--- src/rtl/mem_access_pkg.sv ---
`default_nettype none
// ============================================================================
// Module      : mem_access_pkg
// Description : Shared types and helpers for the memory access controller:
//               access size codes, controller state encoding, access byte
//               count, load-result extension and lane byte-enable mask.
// Revision    : 1.0 - initial release
// ============================================================================
package mem_access_pkg;

    typedef enum logic [1:0] {
        SZ_B = 2'd0,
        SZ_H = 2'd1,
        SZ_W = 2'd2,
        SZ_D = 2'd3
    } size_e;

    typedef enum logic [2:0] {
        ST_IDLE   = 3'd0,
        ST_LOOKUP = 3'd1,
        ST_MREAD  = 3'd2,
        ST_MCAPT  = 3'd3,
        ST_FILL   = 3'd4,
        ST_MWRITE = 3'd5,
        ST_DONE   = 3'd6
    } state_e;

    // Number of bytes touched by an access of size code lim (1, 2, 4 or 8).
    function automatic logic [3:0] bytes_of(input logic [1:0] lim);
        return 4'd1 << lim;
    endfunction

    // Keep the low 2^lim bytes of data and fill the rest with zeros, or with
    // copies of the access's top bit when sgn is set.
    function automatic logic [63:0] extend(input logic [63:0] data,
                                           input logic [1:0]  lim,
                                           input logic        sgn);
        logic [63:0] r;
        case (lim)
            SZ_B:    r = {{56{sgn & data[7]}},  data[7:0]};
            SZ_H:    r = {{48{sgn & data[15]}}, data[15:0]};
            SZ_W:    r = {{32{sgn & data[31]}}, data[31:0]};
            default: r = data;
        endcase
        return r;
    endfunction

    // Byte enables for one beat of a bus mem_bytes wide. Accesses at least
    // as wide as the bus enable every lane; narrower ones enable their own
    // bytes starting at the lane the address falls in.
    function automatic logic [7:0] lane_mask(input logic [2:0] addr_lo,
                                             input logic [1:0] lim,
                                             input logic [3:0] mem_bytes);
        logic [3:0] n;
        logic [2:0] lane;
        logic [7:0] full;
        logic [7:0] part;
        n    = bytes_of(lim);
        lane = addr_lo & 3'(mem_bytes - 4'd1);
        full = 8'hFF >> (4'd8 - mem_bytes);
        part = 8'hFF >> (4'd8 - n);
        return (n >= mem_bytes) ? full : (part << lane);
    endfunction

endpackage
`default_nettype wire

--- src/rtl/mem_access_controller_beat_port.sv ---
`default_nettype none
// ============================================================================
// Module      : mem_beat_port
// Description : Beat sequencer for the memory port. Holds MRE/MWE, MADDR,
//               MBE and the MDOUT slice stable until MRDY, counts beats,
//               and times out a beat that waits TIMEOUT cycles for MRDY.
// Ports       : i_start/i_write/i_addr/i_lim/i_wdata  - begin an access
//               i_next                                - issue next read beat
//               i_mrdy/i_mdin                         - memory handshake/data
//               o_mre/o_mwe/o_maddr/o_mbe/o_mdout     - memory request
//               o_rdata  - read lanes shifted down to byte 0
//               o_beat/o_last/o_accept/o_timeout      - sequencing status
// Revision    : 1.0 - initial release
// ============================================================================
module mem_beat_port
    import mem_access_pkg::*;
#(
    parameter int XLEN      = 32,
    parameter int ADDR_W    = 32,
    parameter int MEM_BYTES = 1,
    parameter int TIMEOUT   = 255
) (
    input  logic                   i_clk,
    input  logic                   i_rst_n,
    input  logic                   i_start,
    input  logic                   i_write,
    input  logic [ADDR_W-1:0]      i_addr,
    input  logic [1:0]             i_lim,
    input  logic [XLEN-1:0]        i_wdata,
    input  logic                   i_next,
    input  logic                   i_mrdy,
    input  logic [8*MEM_BYTES-1:0] i_mdin,
    output logic                   o_mre,
    output logic                   o_mwe,
    output logic [ADDR_W-1:0]      o_maddr,
    output logic [MEM_BYTES-1:0]   o_mbe,
    output logic [8*MEM_BYTES-1:0] o_mdout,
    output logic [8*MEM_BYTES-1:0] o_rdata,
    output logic [3:0]             o_beat,
    output logic                   o_last,
    output logic                   o_accept,
    output logic                   o_timeout
);

    localparam int MW    = 8 * MEM_BYTES;
    localparam int CNT_W = $clog2(TIMEOUT + 1);

    logic                 r_mre;
    logic                 r_mwe;
    logic [ADDR_W-1:0]    r_maddr;
    logic [MEM_BYTES-1:0] r_mbe;
    logic [MW-1:0]        r_mdout;
    logic [XLEN-1:0]      r_wdata;
    logic [2:0]           r_lane;
    logic [3:0]           r_beat;
    logic [3:0]           r_nbeats;
    logic [CNT_W-1:0]     r_cnt;

    logic                 w_strobe;
    logic [3:0]           w_n;
    logic [3:0]           w_nbeats;
    logic [2:0]           w_lane;
    logic [ADDR_W-1:0]    w_base;
    logic [MEM_BYTES-1:0] w_mask;
    logic [MW-1:0]        w_wd0;

    assign w_strobe  = r_mre | r_mwe;
    assign o_accept  = w_strobe & i_mrdy;
    assign o_timeout = w_strobe & ~i_mrdy & (r_cnt == CNT_W'(TIMEOUT - 1));
    assign o_last    = (r_beat == (r_nbeats - 4'd1));
    assign o_beat    = r_beat;
    assign o_rdata   = i_mdin >> {r_lane, 3'b000};

    // Sub-beat accesses use the lane-aligned base and a shifted lane; wider
    // accesses are aligned by construction so the lane is always zero.
    assign w_n      = bytes_of(i_lim);
    assign w_nbeats = (w_n > 4'(MEM_BYTES)) ? (w_n / 4'(MEM_BYTES)) : 4'd1;
    assign w_lane   = i_addr[2:0] & 3'(MEM_BYTES - 1);
    assign w_base   = i_addr & ~ADDR_W'(MEM_BYTES - 1);
    assign w_mask   = MEM_BYTES'(lane_mask(i_addr[2:0], i_lim, 4'(MEM_BYTES)));
    assign w_wd0    = MW'(i_wdata) << {w_lane, 3'b000};

    always_ff @(posedge i_clk or negedge i_rst_n) begin
        if (!i_rst_n) begin
            r_mre    <= 1'b0;
            r_mwe    <= 1'b0;
            r_maddr  <= '0;
            r_mbe    <= '0;
            r_mdout  <= '0;
            r_wdata  <= '0;
            r_lane   <= '0;
            r_beat   <= '0;
            r_nbeats <= '0;
            r_cnt    <= '0;
        end else if (i_start) begin
            r_mre    <= ~i_write;
            r_mwe    <= i_write;
            r_maddr  <= w_base;
            r_mbe    <= w_mask;
            r_mdout  <= i_write ? w_wd0 : '0;
            r_wdata  <= i_wdata;
            r_lane   <= w_lane;
            r_beat   <= 4'd0;
            r_nbeats <= w_nbeats;
            r_cnt    <= '0;
        end else if (i_next) begin
            r_mre   <= 1'b1;
            r_maddr <= r_maddr + ADDR_W'(MEM_BYTES);
            r_beat  <= r_beat + 4'd1;
            r_cnt   <= '0;
        end else if (o_accept) begin
            r_cnt <= '0;
            if (r_mwe && !o_last) begin
                // Store beats run back to back: the next slice goes out
                // on the cycle after the previous one was accepted.
                r_maddr <= r_maddr + ADDR_W'(MEM_BYTES);
                r_mdout <= MW'(r_wdata >> MW);
                r_wdata <= r_wdata >> MW;
                r_beat  <= r_beat + 4'd1;
            end else begin
                // Reads keep the beat index so the capture lands in the
                // right slot; the controller asks for the next beat.
                r_mre <= 1'b0;
                r_mwe <= 1'b0;
            end
        end else if (o_timeout) begin
            r_mre <= 1'b0;
            r_mwe <= 1'b0;
            r_cnt <= '0;
        end else if (w_strobe) begin
            r_cnt <= r_cnt + 1'b1;
        end
    end

    assign o_mre   = r_mre;
    assign o_mwe   = r_mwe;
    assign o_maddr = r_maddr;
    assign o_mbe   = r_mbe;
    assign o_mdout = r_mdout;

endmodule
`default_nettype wire

--- src/rtl/mem_access_controller.sv ---
`default_nettype none
// ============================================================================
// Module      : mem_access_controller
// Description : Load/store controller between the CPU LSU, a lookup cache
//               and a beat-based memory port. Loads try the cache first and
//               fill it on a miss; stores write through to cache and memory.
// Ports       : i_we/i_rreq/i_addr/i_din/i_lim/i_signed - CPU request
//               o_busy/o_rdy/o_err/o_dout                - CPU response
//               i_found/i_cdout/o_cdin/o_cwe             - cache interface
//               o_maddr/o_mre/o_mwe/o_mbe/o_mdout/i_mdin/i_mrdy - memory
// Revision    : 1.0 - initial release
// ============================================================================
module mem_access_controller
    import mem_access_pkg::*;
#(
    parameter int XLEN      = 32,
    parameter int ADDR_W    = 32,
    parameter int MEM_BYTES = 1,
    parameter int TIMEOUT   = 255
) (
    input  logic                   i_clk,
    input  logic                   i_rst_n,
    input  logic                   i_we,
    input  logic                   i_rreq,
    input  logic [ADDR_W-1:0]      i_addr,
    input  logic [XLEN-1:0]        i_din,
    input  logic [1:0]             i_lim,
    input  logic                   i_signed,
    output logic                   o_busy,
    output logic                   o_rdy,
    output logic                   o_err,
    output logic [XLEN-1:0]        o_dout,
    input  logic                   i_found,
    input  logic [XLEN-1:0]        i_cdout,
    output logic [XLEN+2:0]        o_cdin,
    output logic                   o_cwe,
    output logic [ADDR_W-1:0]      o_maddr,
    output logic                   o_mre,
    output logic                   o_mwe,
    output logic [MEM_BYTES-1:0]   o_mbe,
    output logic [8*MEM_BYTES-1:0] o_mdout,
    input  logic [8*MEM_BYTES-1:0] i_mdin,
    input  logic                   i_mrdy
);

    localparam int MW = 8 * MEM_BYTES;

    state_e            r_state;
    logic              r_busy;
    logic              r_rdy;
    logic              r_err;
    logic              r_cwe;
    logic [XLEN+2:0]   r_cdin;
    logic [XLEN-1:0]   r_dout;
    logic [XLEN-1:0]   r_buf;
    logic [ADDR_W-1:0] r_addr;
    logic [1:0]        r_lim;
    logic              r_signed;

    logic              w_illegal;
    logic [3:0]        w_n;
    logic [XLEN-1:0]   w_din_masked;
    logic [XLEN-1:0]   w_ext;
    logic              w_start;
    logic              w_start_wr;
    logic [ADDR_W-1:0] w_p_addr;
    logic [1:0]        w_p_lim;
    logic              w_next;
    logic [MW-1:0]     w_rdata;
    logic [3:0]        w_beat;
    logic [6:0]        w_cap_sh;
    logic              w_last;
    logic              w_accept;
    logic              w_timeout;

    assign w_n          = bytes_of(i_lim);
    assign w_illegal    = (|(i_addr[3:0] & (w_n - 4'd1))) ||
                          ((i_lim == SZ_D) && (XLEN == 32));
    assign w_din_masked = XLEN'(extend(64'(i_din), i_lim, 1'b0));
    assign w_ext        = XLEN'(extend(64'(r_buf), r_lim, r_signed));

    // Stores start the memory port straight from IDLE using the live request;
    // loads start it from LOOKUP on a miss using the latched request.
    assign w_start_wr = (r_state == ST_IDLE);
    assign w_start    = ((r_state == ST_IDLE) && i_we && !w_illegal) ||
                        ((r_state == ST_LOOKUP) && !i_found);
    assign w_p_addr   = w_start_wr ? i_addr : r_addr;
    assign w_p_lim    = w_start_wr ? i_lim : r_lim;
    assign w_next     = (r_state == ST_MCAPT) && !w_last;
    assign w_cap_sh   = 7'(w_beat) * 7'(MW);

    mem_beat_port #(
        .XLEN      (XLEN),
        .ADDR_W    (ADDR_W),
        .MEM_BYTES (MEM_BYTES),
        .TIMEOUT   (TIMEOUT)
    ) u_beat_port (
        .i_clk     (i_clk),
        .i_rst_n   (i_rst_n),
        .i_start   (w_start),
        .i_write   (w_start_wr),
        .i_addr    (w_p_addr),
        .i_lim     (w_p_lim),
        .i_wdata   (w_din_masked),
        .i_next    (w_next),
        .i_mrdy    (i_mrdy),
        .i_mdin    (i_mdin),
        .o_mre     (o_mre),
        .o_mwe     (o_mwe),
        .o_maddr   (o_maddr),
        .o_mbe     (o_mbe),
        .o_mdout   (o_mdout),
        .o_rdata   (w_rdata),
        .o_beat    (w_beat),
        .o_last    (w_last),
        .o_accept  (w_accept),
        .o_timeout (w_timeout)
    );

    always_ff @(posedge i_clk or negedge i_rst_n) begin
        if (!i_rst_n) begin
            r_state  <= ST_IDLE;
            r_busy   <= 1'b0;
            r_rdy    <= 1'b0;
            r_err    <= 1'b0;
            r_cwe    <= 1'b0;
            r_cdin   <= '0;
            r_dout   <= '0;
            r_buf    <= '0;
            r_addr   <= '0;
            r_lim    <= '0;
            r_signed <= 1'b0;
        end else begin
            r_rdy <= 1'b0;
            r_err <= 1'b0;
            r_cwe <= 1'b0;
            case (r_state)
                ST_IDLE: begin
                    if (i_we || i_rreq) begin
                        r_busy   <= 1'b1;
                        r_addr   <= i_addr;
                        r_lim    <= i_lim;
                        r_signed <= i_signed;
                        if (w_illegal) begin
                            r_state <= ST_DONE;
                            r_rdy   <= 1'b1;
                            r_err   <= 1'b1;
                        end else if (i_we) begin
                            // Write-through: the cache sees the store at once.
                            r_state <= ST_MWRITE;
                            r_cwe   <= 1'b1;
                            r_cdin  <= {i_signed, i_lim, w_din_masked};
                        end else begin
                            r_state <= ST_LOOKUP;
                            r_cdin  <= {i_signed, i_lim, {XLEN{1'b0}}};
                            r_buf   <= '0;
                        end
                    end
                end
                ST_LOOKUP: begin
                    if (i_found) begin
                        r_dout  <= i_cdout;
                        r_state <= ST_DONE;
                        r_rdy   <= 1'b1;
                    end else begin
                        r_state <= ST_MREAD;
                    end
                end
                ST_MREAD: begin
                    if (w_accept) begin
                        r_state <= ST_MCAPT;
                    end else if (w_timeout) begin
                        r_state <= ST_DONE;
                        r_rdy   <= 1'b1;
                        r_err   <= 1'b1;
                    end
                end
                ST_MCAPT: begin
                    // Read data arrives the cycle after MRDY.
                    r_buf   <= r_buf | (XLEN'(w_rdata) << w_cap_sh);
                    r_state <= w_last ? ST_FILL : ST_MREAD;
                end
                ST_FILL: begin
                    r_dout  <= w_ext;
                    r_cwe   <= 1'b1;
                    r_cdin  <= {r_signed, r_lim, w_ext};
                    r_state <= ST_DONE;
                    r_rdy   <= 1'b1;
                end
                ST_MWRITE: begin
                    if (w_accept && w_last) begin
                        r_state <= ST_DONE;
                        r_rdy   <= 1'b1;
                    end else if (w_timeout) begin
                        r_state <= ST_DONE;
                        r_rdy   <= 1'b1;
                        r_err   <= 1'b1;
                    end
                end
                ST_DONE: begin
                    r_state <= ST_IDLE;
                    r_busy  <= 1'b0;
                end
                default: begin
                    r_state <= ST_IDLE;
                    r_busy  <= 1'b0;
                end
            endcase
        end
    end

    assign o_busy = r_busy;
    assign o_rdy  = r_rdy;
    assign o_err  = r_err;
    assign o_cwe  = r_cwe;
    assign o_cdin = r_cdin;
    assign o_dout = r_dout;

endmodule
`default_nettype wire
--- config.mk ---
export PLATFORM = asap7
export DESIGN_NAME = mem_access_controller
export DESIGN_NICKNAME = d
export VERILOG_FILES = /design/src/rtl/mem_access_pkg.sv /design/src/rtl/mem_access_controller_beat_port.sv /design/src/rtl/mem_access_controller.sv
export SDC_FILE = /design/constraint.sdc
export NUM_CORES = 1
export LEC_CHECK = 0
export BUFFER_PORTS_ARGS = -buffer_cell BUFx2_ASAP7_75t_R
export CORE_ASPECT_RATIO = 0.7
export CORE_UTILIZATION = 30
export CORNER = TC
export DETAILED_ROUTE_END_ITERATION = 10
export PLACE_DENSITY = 0.58
export SETUP_SLACK_MARGIN = 20.0
export SYNTH_ARGS = -nofsm -noshare
export SYNTH_HDL_FRONTEND = slang
export SYNTH_SLANG_ARGS = --single-unit
--- constraint.sdc ---
# times in ps, capacitances in fF
create_clock -name i_clk -period 420 [get_ports i_clk]
set_clock_uncertainty 15 [all_clocks]
set_input_delay 84 -clock i_clk [delete_from_list [all_inputs] [get_ports i_clk]]
set_output_delay 84 -clock i_clk [all_outputs]
set_load 1 [all_outputs]
==> impl_metrics.py, run 1 <==
metrics = {
    "clocking": {
        "numCtsBuffers": 15,
        "clk_path_buf_depth": 3,
        "clock-sinks": 224,
        "htreeDepth": 1,
        "cts_tree": "built",
        "clkTransAtPathRegs_ps": 18,
        "root_buffer": "BUFx8",
        "clock_latency_ps": 87,
    },
    "setup_path": {
        "crit_type": "reg -> reg",
        "critPathMaxFanout": 71,
        "reg2reg_slack_ps": 19,
        "worst_setup_path_start_kind": "flip-flop",
        "r2r-start": "r_state[1]",
        "required_ps": 482,
        "critPathCaptureType": "flip-flop",
        "r2r_cells": 8,
        "r2r-end": "u_beat_port.o_maddr[26]",
        "crit_arrival_ps": 463,
    },
    "floorplanning": {
        "die_height_um": 22.6,
        "fp.dieW_um": 31.4,
        "initial_core_util": 0.305,
        "rows": 75,
        "die_area_um2": 707,
        "coreArea_um2": 594,
        "io_pins": 227,
    },
    "sta": {
        "worst_slew_pin_slew_ps": 289,
        "maxSlewViolCount": 0,
        "finalHoldViolCount": 0,
        "relSlewSlack": 0.0962,
        "tns_ps": 0,
        "min_period_ps": 401,
        "setup_viol_count_final": 0,
        "period_share": 0.955,
        "timing.fmax_mhz": 2490,
        "grt_setup_unrepaired": "false",
    },
    "yosys": {
        "async_reset_ff_frac": 1.00,
        "netlist_area_um2": 181,
        "ys_warn_count": 1,
        "synth_top_area_share": 0.469,
        "synth_common_cells": "DFFASRHQNx1, INVx1, AO21x1",
        "synth_cell_type_count": 37,
        "yosysTopAreaCell": "DFFASRHQNx1",
        "syn_inst": 1293,
        "ys_seq_area_frac": 0.469,
        "synthMostInstantiatedCell": "DFFASRHQNx1",
        "synth-seq-cells": 224,
        "synth_area_leaders": "DFFASRHQNx1, OA21x2, INVx1",
        "avgSynthCellArea_um2": 0.140,
        "synth_ff_type": "DFFASRHQNx1",
    },
    "place": {
        "io_buffers": 226,
        "dpl_cell_area_um2": 211,
        "place_hpwl_mm": 3.78,
        "place.gp.congestion": 0.581,
    },
    "detailed_routing": {
        "first_pass_iters": 4,
        "postRouteAntennaNets": 0,
        "routed_via_density": 7.44,
        "wl_mm": 5.09,
        "wl_per_cell_um": 2.65,
        "drc": 0,
        "vias": 14300,
        "drtIter0Drc": 387,
    },
    "layout": {
        "fill_cells": 2944,
        "drive_gt1_frac": 0.301,
        "layout.nets": 1834,
        "finalInstanceArea_um2": 217,
        "num_antenna_cells": 0,
        "synthToLayoutAreaGrowth_pct": 20.0,
    },
    "min_path": {
        "hp-class": "in -> reg",
        "hold_start": "i_addr[24]",
        "holdPathStages": 2,
        "min_to": "r_addr[24]",
    },
    "pwr": {
        "static-leakage-power_nw": 153,
        "p_per_area_mw_per_mm2": 15200,
        "vdd_drop_max_uv": 3800,
    },
    "outcome": {
        "outcome": "finished, final reports clean",
    },
    "grt": {
        "grt_pass1_vias": 12400,
        "gr-total-overflow": 0,
        "grt_use_total": 0.0841,
        "grt_pass1_wl_mm": 7.47,
        "grt_max_degree": 87,
    },
    "flow_run": {
        "drv_cap": 0,
    },
}
timing repair:
action	CTS	global route
setup endpoints to repair	0	39
gates resized for setup	0	3
hold buffers	1	3
hold endpoints to repair	16	3
setup buffers	0	2
stage by stage:
step           utilization  cells  total power [W]  hold WS [ps]  setup slack, ps
2_1_floorplan            -   1516          0.00240          40.1             46.6
3_3_place_gp         0.355   1886          0.00279          42.0             18.2
3_5_place_dp         0.355   1886          0.00280          42.2             9.12
4_1_cts              0.365   1913          0.00332          1.53             28.2
5_1_grt              0.366   1918          0.00344        0.0555             22.0
6_report             0.366   1918          0.00331          4.38             18.7
critical path, cell delays in order (launching register included):
cell         delay (ps)
DFFASRHQNx1          83
BUFx3                36
AND3x1               33
BUFx10               35
NOR2x1               28
AO21x1               29
OR2x2                25
AO32x1               30
OA21x2               18
layer usage:
layer | global-route usage | wire length, µm | up-vias | part of all wire
M3 | 0.147 | 2160 | 909 | 0.43
M1 | - | - | 5033 | -
M7 | 0 | 0 | - | 0
M5 | 0.0195 | 209 | 0 | 0.041
M2 | 0.220 | 2160 | 8144 | 0.43
M6 | 0 | 0 | 0 | 0
M4 | 0.0283 | 551 | 183 | 0.11
flip-flops by register name, indices dropped and copies added (netlist names):
name / cells
u_beat_port.r_nbeats: 4
o_err: 1
r_state: 3
o_cdin: 35
u_beat_port.r_wdata: 24
u_beat_port.o_mre: 1
r_lim: 2
u_beat_port.o_mwe: 1
u_beat_port.o_beat: 4
o_cwe: 1
o_dout: 32
o_busy: 1
r_buf: 32
u_beat_port.o_mdout: 8
u_beat_port.o_maddr: 32
r_signed: 1
u_beat_port.o_mbe: 1
u_beat_port.r_cnt: 8
r_addr: 32
o_rdy: 1
worst max-delay path by stage:
stage / start / endpoint / slack (ps) / cells past startpoint
final: r_state[1] / u_beat_port.o_maddr[26] / 19 / 8
after global routing: r_state[1] / u_beat_port.r_wdata[17] / 22 / 6
after CTS: r_state[1] / o_cdin[31] / 28 / 6
after detailed placement: i_lim[1] / u_beat_port.r_wdata[20] / 9 / 7
after global placement: i_lim[1] / u_beat_port.r_wdata[18] / 18 / 7
after floorplan: i_lim[1] / u_beat_port.o_maddr[10] / 47 / 8
power by group:
part / internal, W / switching, W / total [W]
Combinational: 0.000747 / 0.000821 / 0.00157
Sequential: 0.00101 / 0.000222 / 0.00123
Clock: 0.000269 / 0.000245 / 0.000514
kinds of logic after synthesis:
group / Yosys count / share of synthesized area
AOI/OAI and AO/OA: 406 / 0.250
other: 1 / 0.000242
DFF: 224 / 0.469
buffers and inverters: 281 / 0.0836
adders and majority gates: 1 / 0.000725
and+or+nand+nor: 362 / 0.180
xor gates and xnor gates: 18 / 0.0163
layout make-up:
type                       count  area [µm²]  area share
inverter                     191        8.35      0.0384
tie                          224        9.80      0.0451
tap                          188        5.48      0.0252
clock inverter                 6       0.612     0.00282
sequential                   224        84.9       0.391
multi-input combinational    787        81.1       0.373
clock buffer                  20        5.23      0.0241
timing repair buffer         278        21.8       0.100
placed cells by master, fill, tap and decap left out, types with 59 or more instances in the layout:
cell,instances
NAND2x1,61
INVx1,191
AND3x1,92
TIEHIx1,224
AO21x1,93
NOR2x1,70
OA21x2,89
BUFx2,230
OA211x2,59
DFFASRHQNx1,224
(Power assumes the default switching activity.)
==> run 2, diff against run 1 <==
ABC_AREA = 1   (was unset)
PLACE_DENSITY = 0.57   (was 0.58)
==> run 2 against run 1 <==
Non-clock buffer count is 8 higher. Worst hold slack better by 1.4 ps. Synthesized area is 14% higher. Sequential power hardly changed. Register-to-register slack better by 11 ps. Clock-buffer cell count is 2 higher. Design area is 12% higher. Global-route usage is 0.20 points lower. Flip-flop and latch count stayed put. Largest power group unchanged.
==> impl_metrics.py, run 2 <==
metrics = {
    "clocking": {
        "clock-sinks": 224,
        "root_buffer": "BUFx8",
        "numCtsBuffers": 15,
        "clkTransAtPathRegs_ps": 17,
        "cts_tree": "built",
        "htreeDepth": 1,
        "clk_path_buf_depth": 3,
        "clock_latency_ps": 87,
    },
    "layout": {
        "fill_cells": 3333,
        "layout_commonest_cell": "BUFx2",
        "drive_gt1_frac": 0.217,
        "finalInstanceArea_um2": 243,
        "final_cell_mix": "BUFx2, DFFASRHQNx1, TIEHIx1, INVx1, AO21x1",
        "num_antenna_cells": 0,
        "layout.nets": 2138,
        "regArea_um2": 84.9,
        "largest_reg_flops": 35,
        "synthToLayoutAreaGrowth_pct": 18.2,
        "multiInputGateArea_um2": 104,
    },
    "setup_path": {
        "r2r_cells": 9,
        "cp_num_cells": 9,
        "cp_top_family": "buffers and inverters",
        "required_ps": 473,
        "critPathMaxFanout": 15,
        "cp_cell_sequence": "BUFx3, INVx1, NAND2x1, NOR2x1, INVx2, AND2x2, INVx1, BUFx3, AO21x1",
        "critPathSlowestCell": "DFFASRHQNx1",
        "critPathCaptureType": "flip-flop",
        "worst_setup_path_start_kind": "flip-flop",
        "crit_arrival_ps": 443,
        "crit_buf_inv": 5,
        "critPathMaxStageDelay_ps": 70,
        "crit_type": "reg -> reg",
    },
    "sta": {
        "min_period_ps": 390,
        "grt_setup_unrepaired": "false",
        "timing.fmax_mhz": 2560,
        "tns_ps": 0,
        "relSlewSlack": 0.0241,
        "maxSlewViolCount": 0,
        "setup_viol_count_final": 0,
        "finalHoldViolCount": 0,
        "worst_slew_pin_slew_ps": 312,
        "period_share": 0.928,
    },
    "min_path": {
        "hp-class": "in -> reg",
        "holdPathStages": 3,
    },
    "detailed_routing": {
        "drtIter0Drc": 294,
        "drc": 0,
        "routed_via_density": 7.08,
        "vias": 15800,
        "wl_per_cell_um": 2.50,
        "first_pass_iters": 4,
        "wl_mm": 5.60,
        "postRouteAntennaNets": 0,
    },
    "floorplanning": {
        "io_pins": 227,
        "rows": 80,
        "coreArea_um2": 675,
        "die_height_um": 23.9,
        "die_area_um2": 797,
        "initial_core_util": 0.305,
        "fp.dieW_um": 33.3,
    },
    "yosys": {
        "ys_seq_area_frac": 0.412,
        "yosysTopAreaCell": "DFFASRHQNx1",
        "ys_warn_count": 1,
        "synth_ff_type": "DFFASRHQNx1",
        "synthMostInstantiatedCell": "DFFASRHQNx1",
        "async_reset_ff_frac": 1.00,
        "synth_cell_type_count": 31,
        "avgSynthCellArea_um2": 0.129,
        "netlist_area_um2": 206,
        "synth_area_leaders": "DFFASRHQNx1, AO21x1, NAND2x1",
        "synth-seq-cells": 224,
        "syn_inst": 1590,
        "synth_common_cells": "DFFASRHQNx1, INVx1, AO21x1",
        "synth_top_area_share": 0.412,
    },
    "flow_run": {
        "drv_cap": 0,
    },
    "pwr": {
        "vdd_drop_max_uv": 4950,
        "static-leakage-power_nw": 173,
        "p_per_area_mw_per_mm2": 15400,
    },
    "grt": {
        "grt_use_total": 0.0822,
        "gr-total-overflow": 0,
        "grt_pass1_wl_mm": 8.19,
        "grt_max_degree": 84,
        "grt_pass1_vias": 13900,
    },
    "place": {
        "dpl_cell_area_um2": 236,
        "place_hpwl_mm": 4.33,
        "io_buffers": 226,
        "place.gp.congestion": 0.586,
    },
    "outcome": {
        "outcome": "finished, final reports clean",
    },
}
run 2: area by class of cell:
| class | count | share of cell area |
|---|---|---|
| repair buffers | 286 | 0.0941 |
| well taps | 201 | 0.0241 |
| multi-input cells | 1051 | 0.428 |
| flip-flops and latches | 224 | 0.349 |
| clock buffers | 22 | 0.0225 |
| inverters | 223 | 0.0405 |
| tie cells | 224 | 0.0403 |
| clock inverters | 4 | 0.00168 |
run 2: worst paths after layout:
| kind | slack (ps) | endpoint | startpoint |
|---|---|---|---|
| setup / recovery | 30 | o_dout[1] | r_state[2] |
| hold / removal | 6 | o_dout[21] | i_cdout[21] |
| setup reg to reg | 30 | o_dout[1] | r_state[2] |
| hold reg to reg | 41 | u_beat_port.r_wdata[18] | u_beat_port.r_wdata[18] |
| max in group asynchronous | 191 | u_beat_port.o_maddr[18] | i_rst_n |
| min in group asynchronous | 7 | o_cdin[13] | i_rst_n |
run 2: stage by stage:
stage | std cells | hold slack, ps | setup slack [ps] | power, W | utilization
after detailed placement | 2198 | 42.0 | 9.24 | 0.00324 | 0.350
after global routing | 2235 | 0.0556 | 20.8 | 0.00390 | 0.360
final | 2235 | 5.80 | 30.1 | 0.00375 | 0.360
after floorplan | 1813 | 38.9 | 49.4 | 0.00282 | -
after global placement | 2198 | 41.7 | 12.1 | 0.00322 | 0.350
after CTS | 2230 | 0.0349 | 20.5 | 0.00376 | 0.360
run 2: routing by layer:
metal	GRT usage	up-vias	wire length, µm
M6	0	0	0
M5	0.0154	2	188
M4	0.0249	183	608
M3	0.145	963	2380
M7	0	-	0
M1	-	5743	-
M2	0.219	8942	2420
run 2: what timing repair did:
item | in CTS | in global routing
resized for setup | 0 | 2
endpoints found under the setup margin | 0 | 54
hold endpoints to repair | 35 | 7
setup buffers | 0 | 1
hold buffers | 6 | 4
run 2: cells by family (layout without fill, tap and decap cells):
group | count (synthesis) | in the layout | share of synthesized area
AO/OA/AOI/OAI | 462 | 462 | 0.233
buffers and inverters | 314 | 535 | 0.0820
AND/OR/NAND/NOR | 558 | 558 | 0.248
other | 1 | 224 | 0.000212
XOR/XNOR | 31 | 31 | 0.0241
flip-flops | 224 | 224 | 0.412
run 2: power breakdown:
part / total [W] / switching, W / internal, W
clock network: 0.000517 / 0.000241 / 0.000277
registers: 0.00122 / 0.000230 / 0.000987
logic: 0.00201 / 0.00116 / 0.000856
run 2: worst reg2reg max path, stage by stage, from the launching register on:
cell	delay (ps)
DFFASRHQNx1	70
BUFx3	32
INVx1	17
NAND2x1	19
NOR2x1	31
INVx2	29
AND2x2	32
INVx1	63
BUFx3	43
AO21x1	21
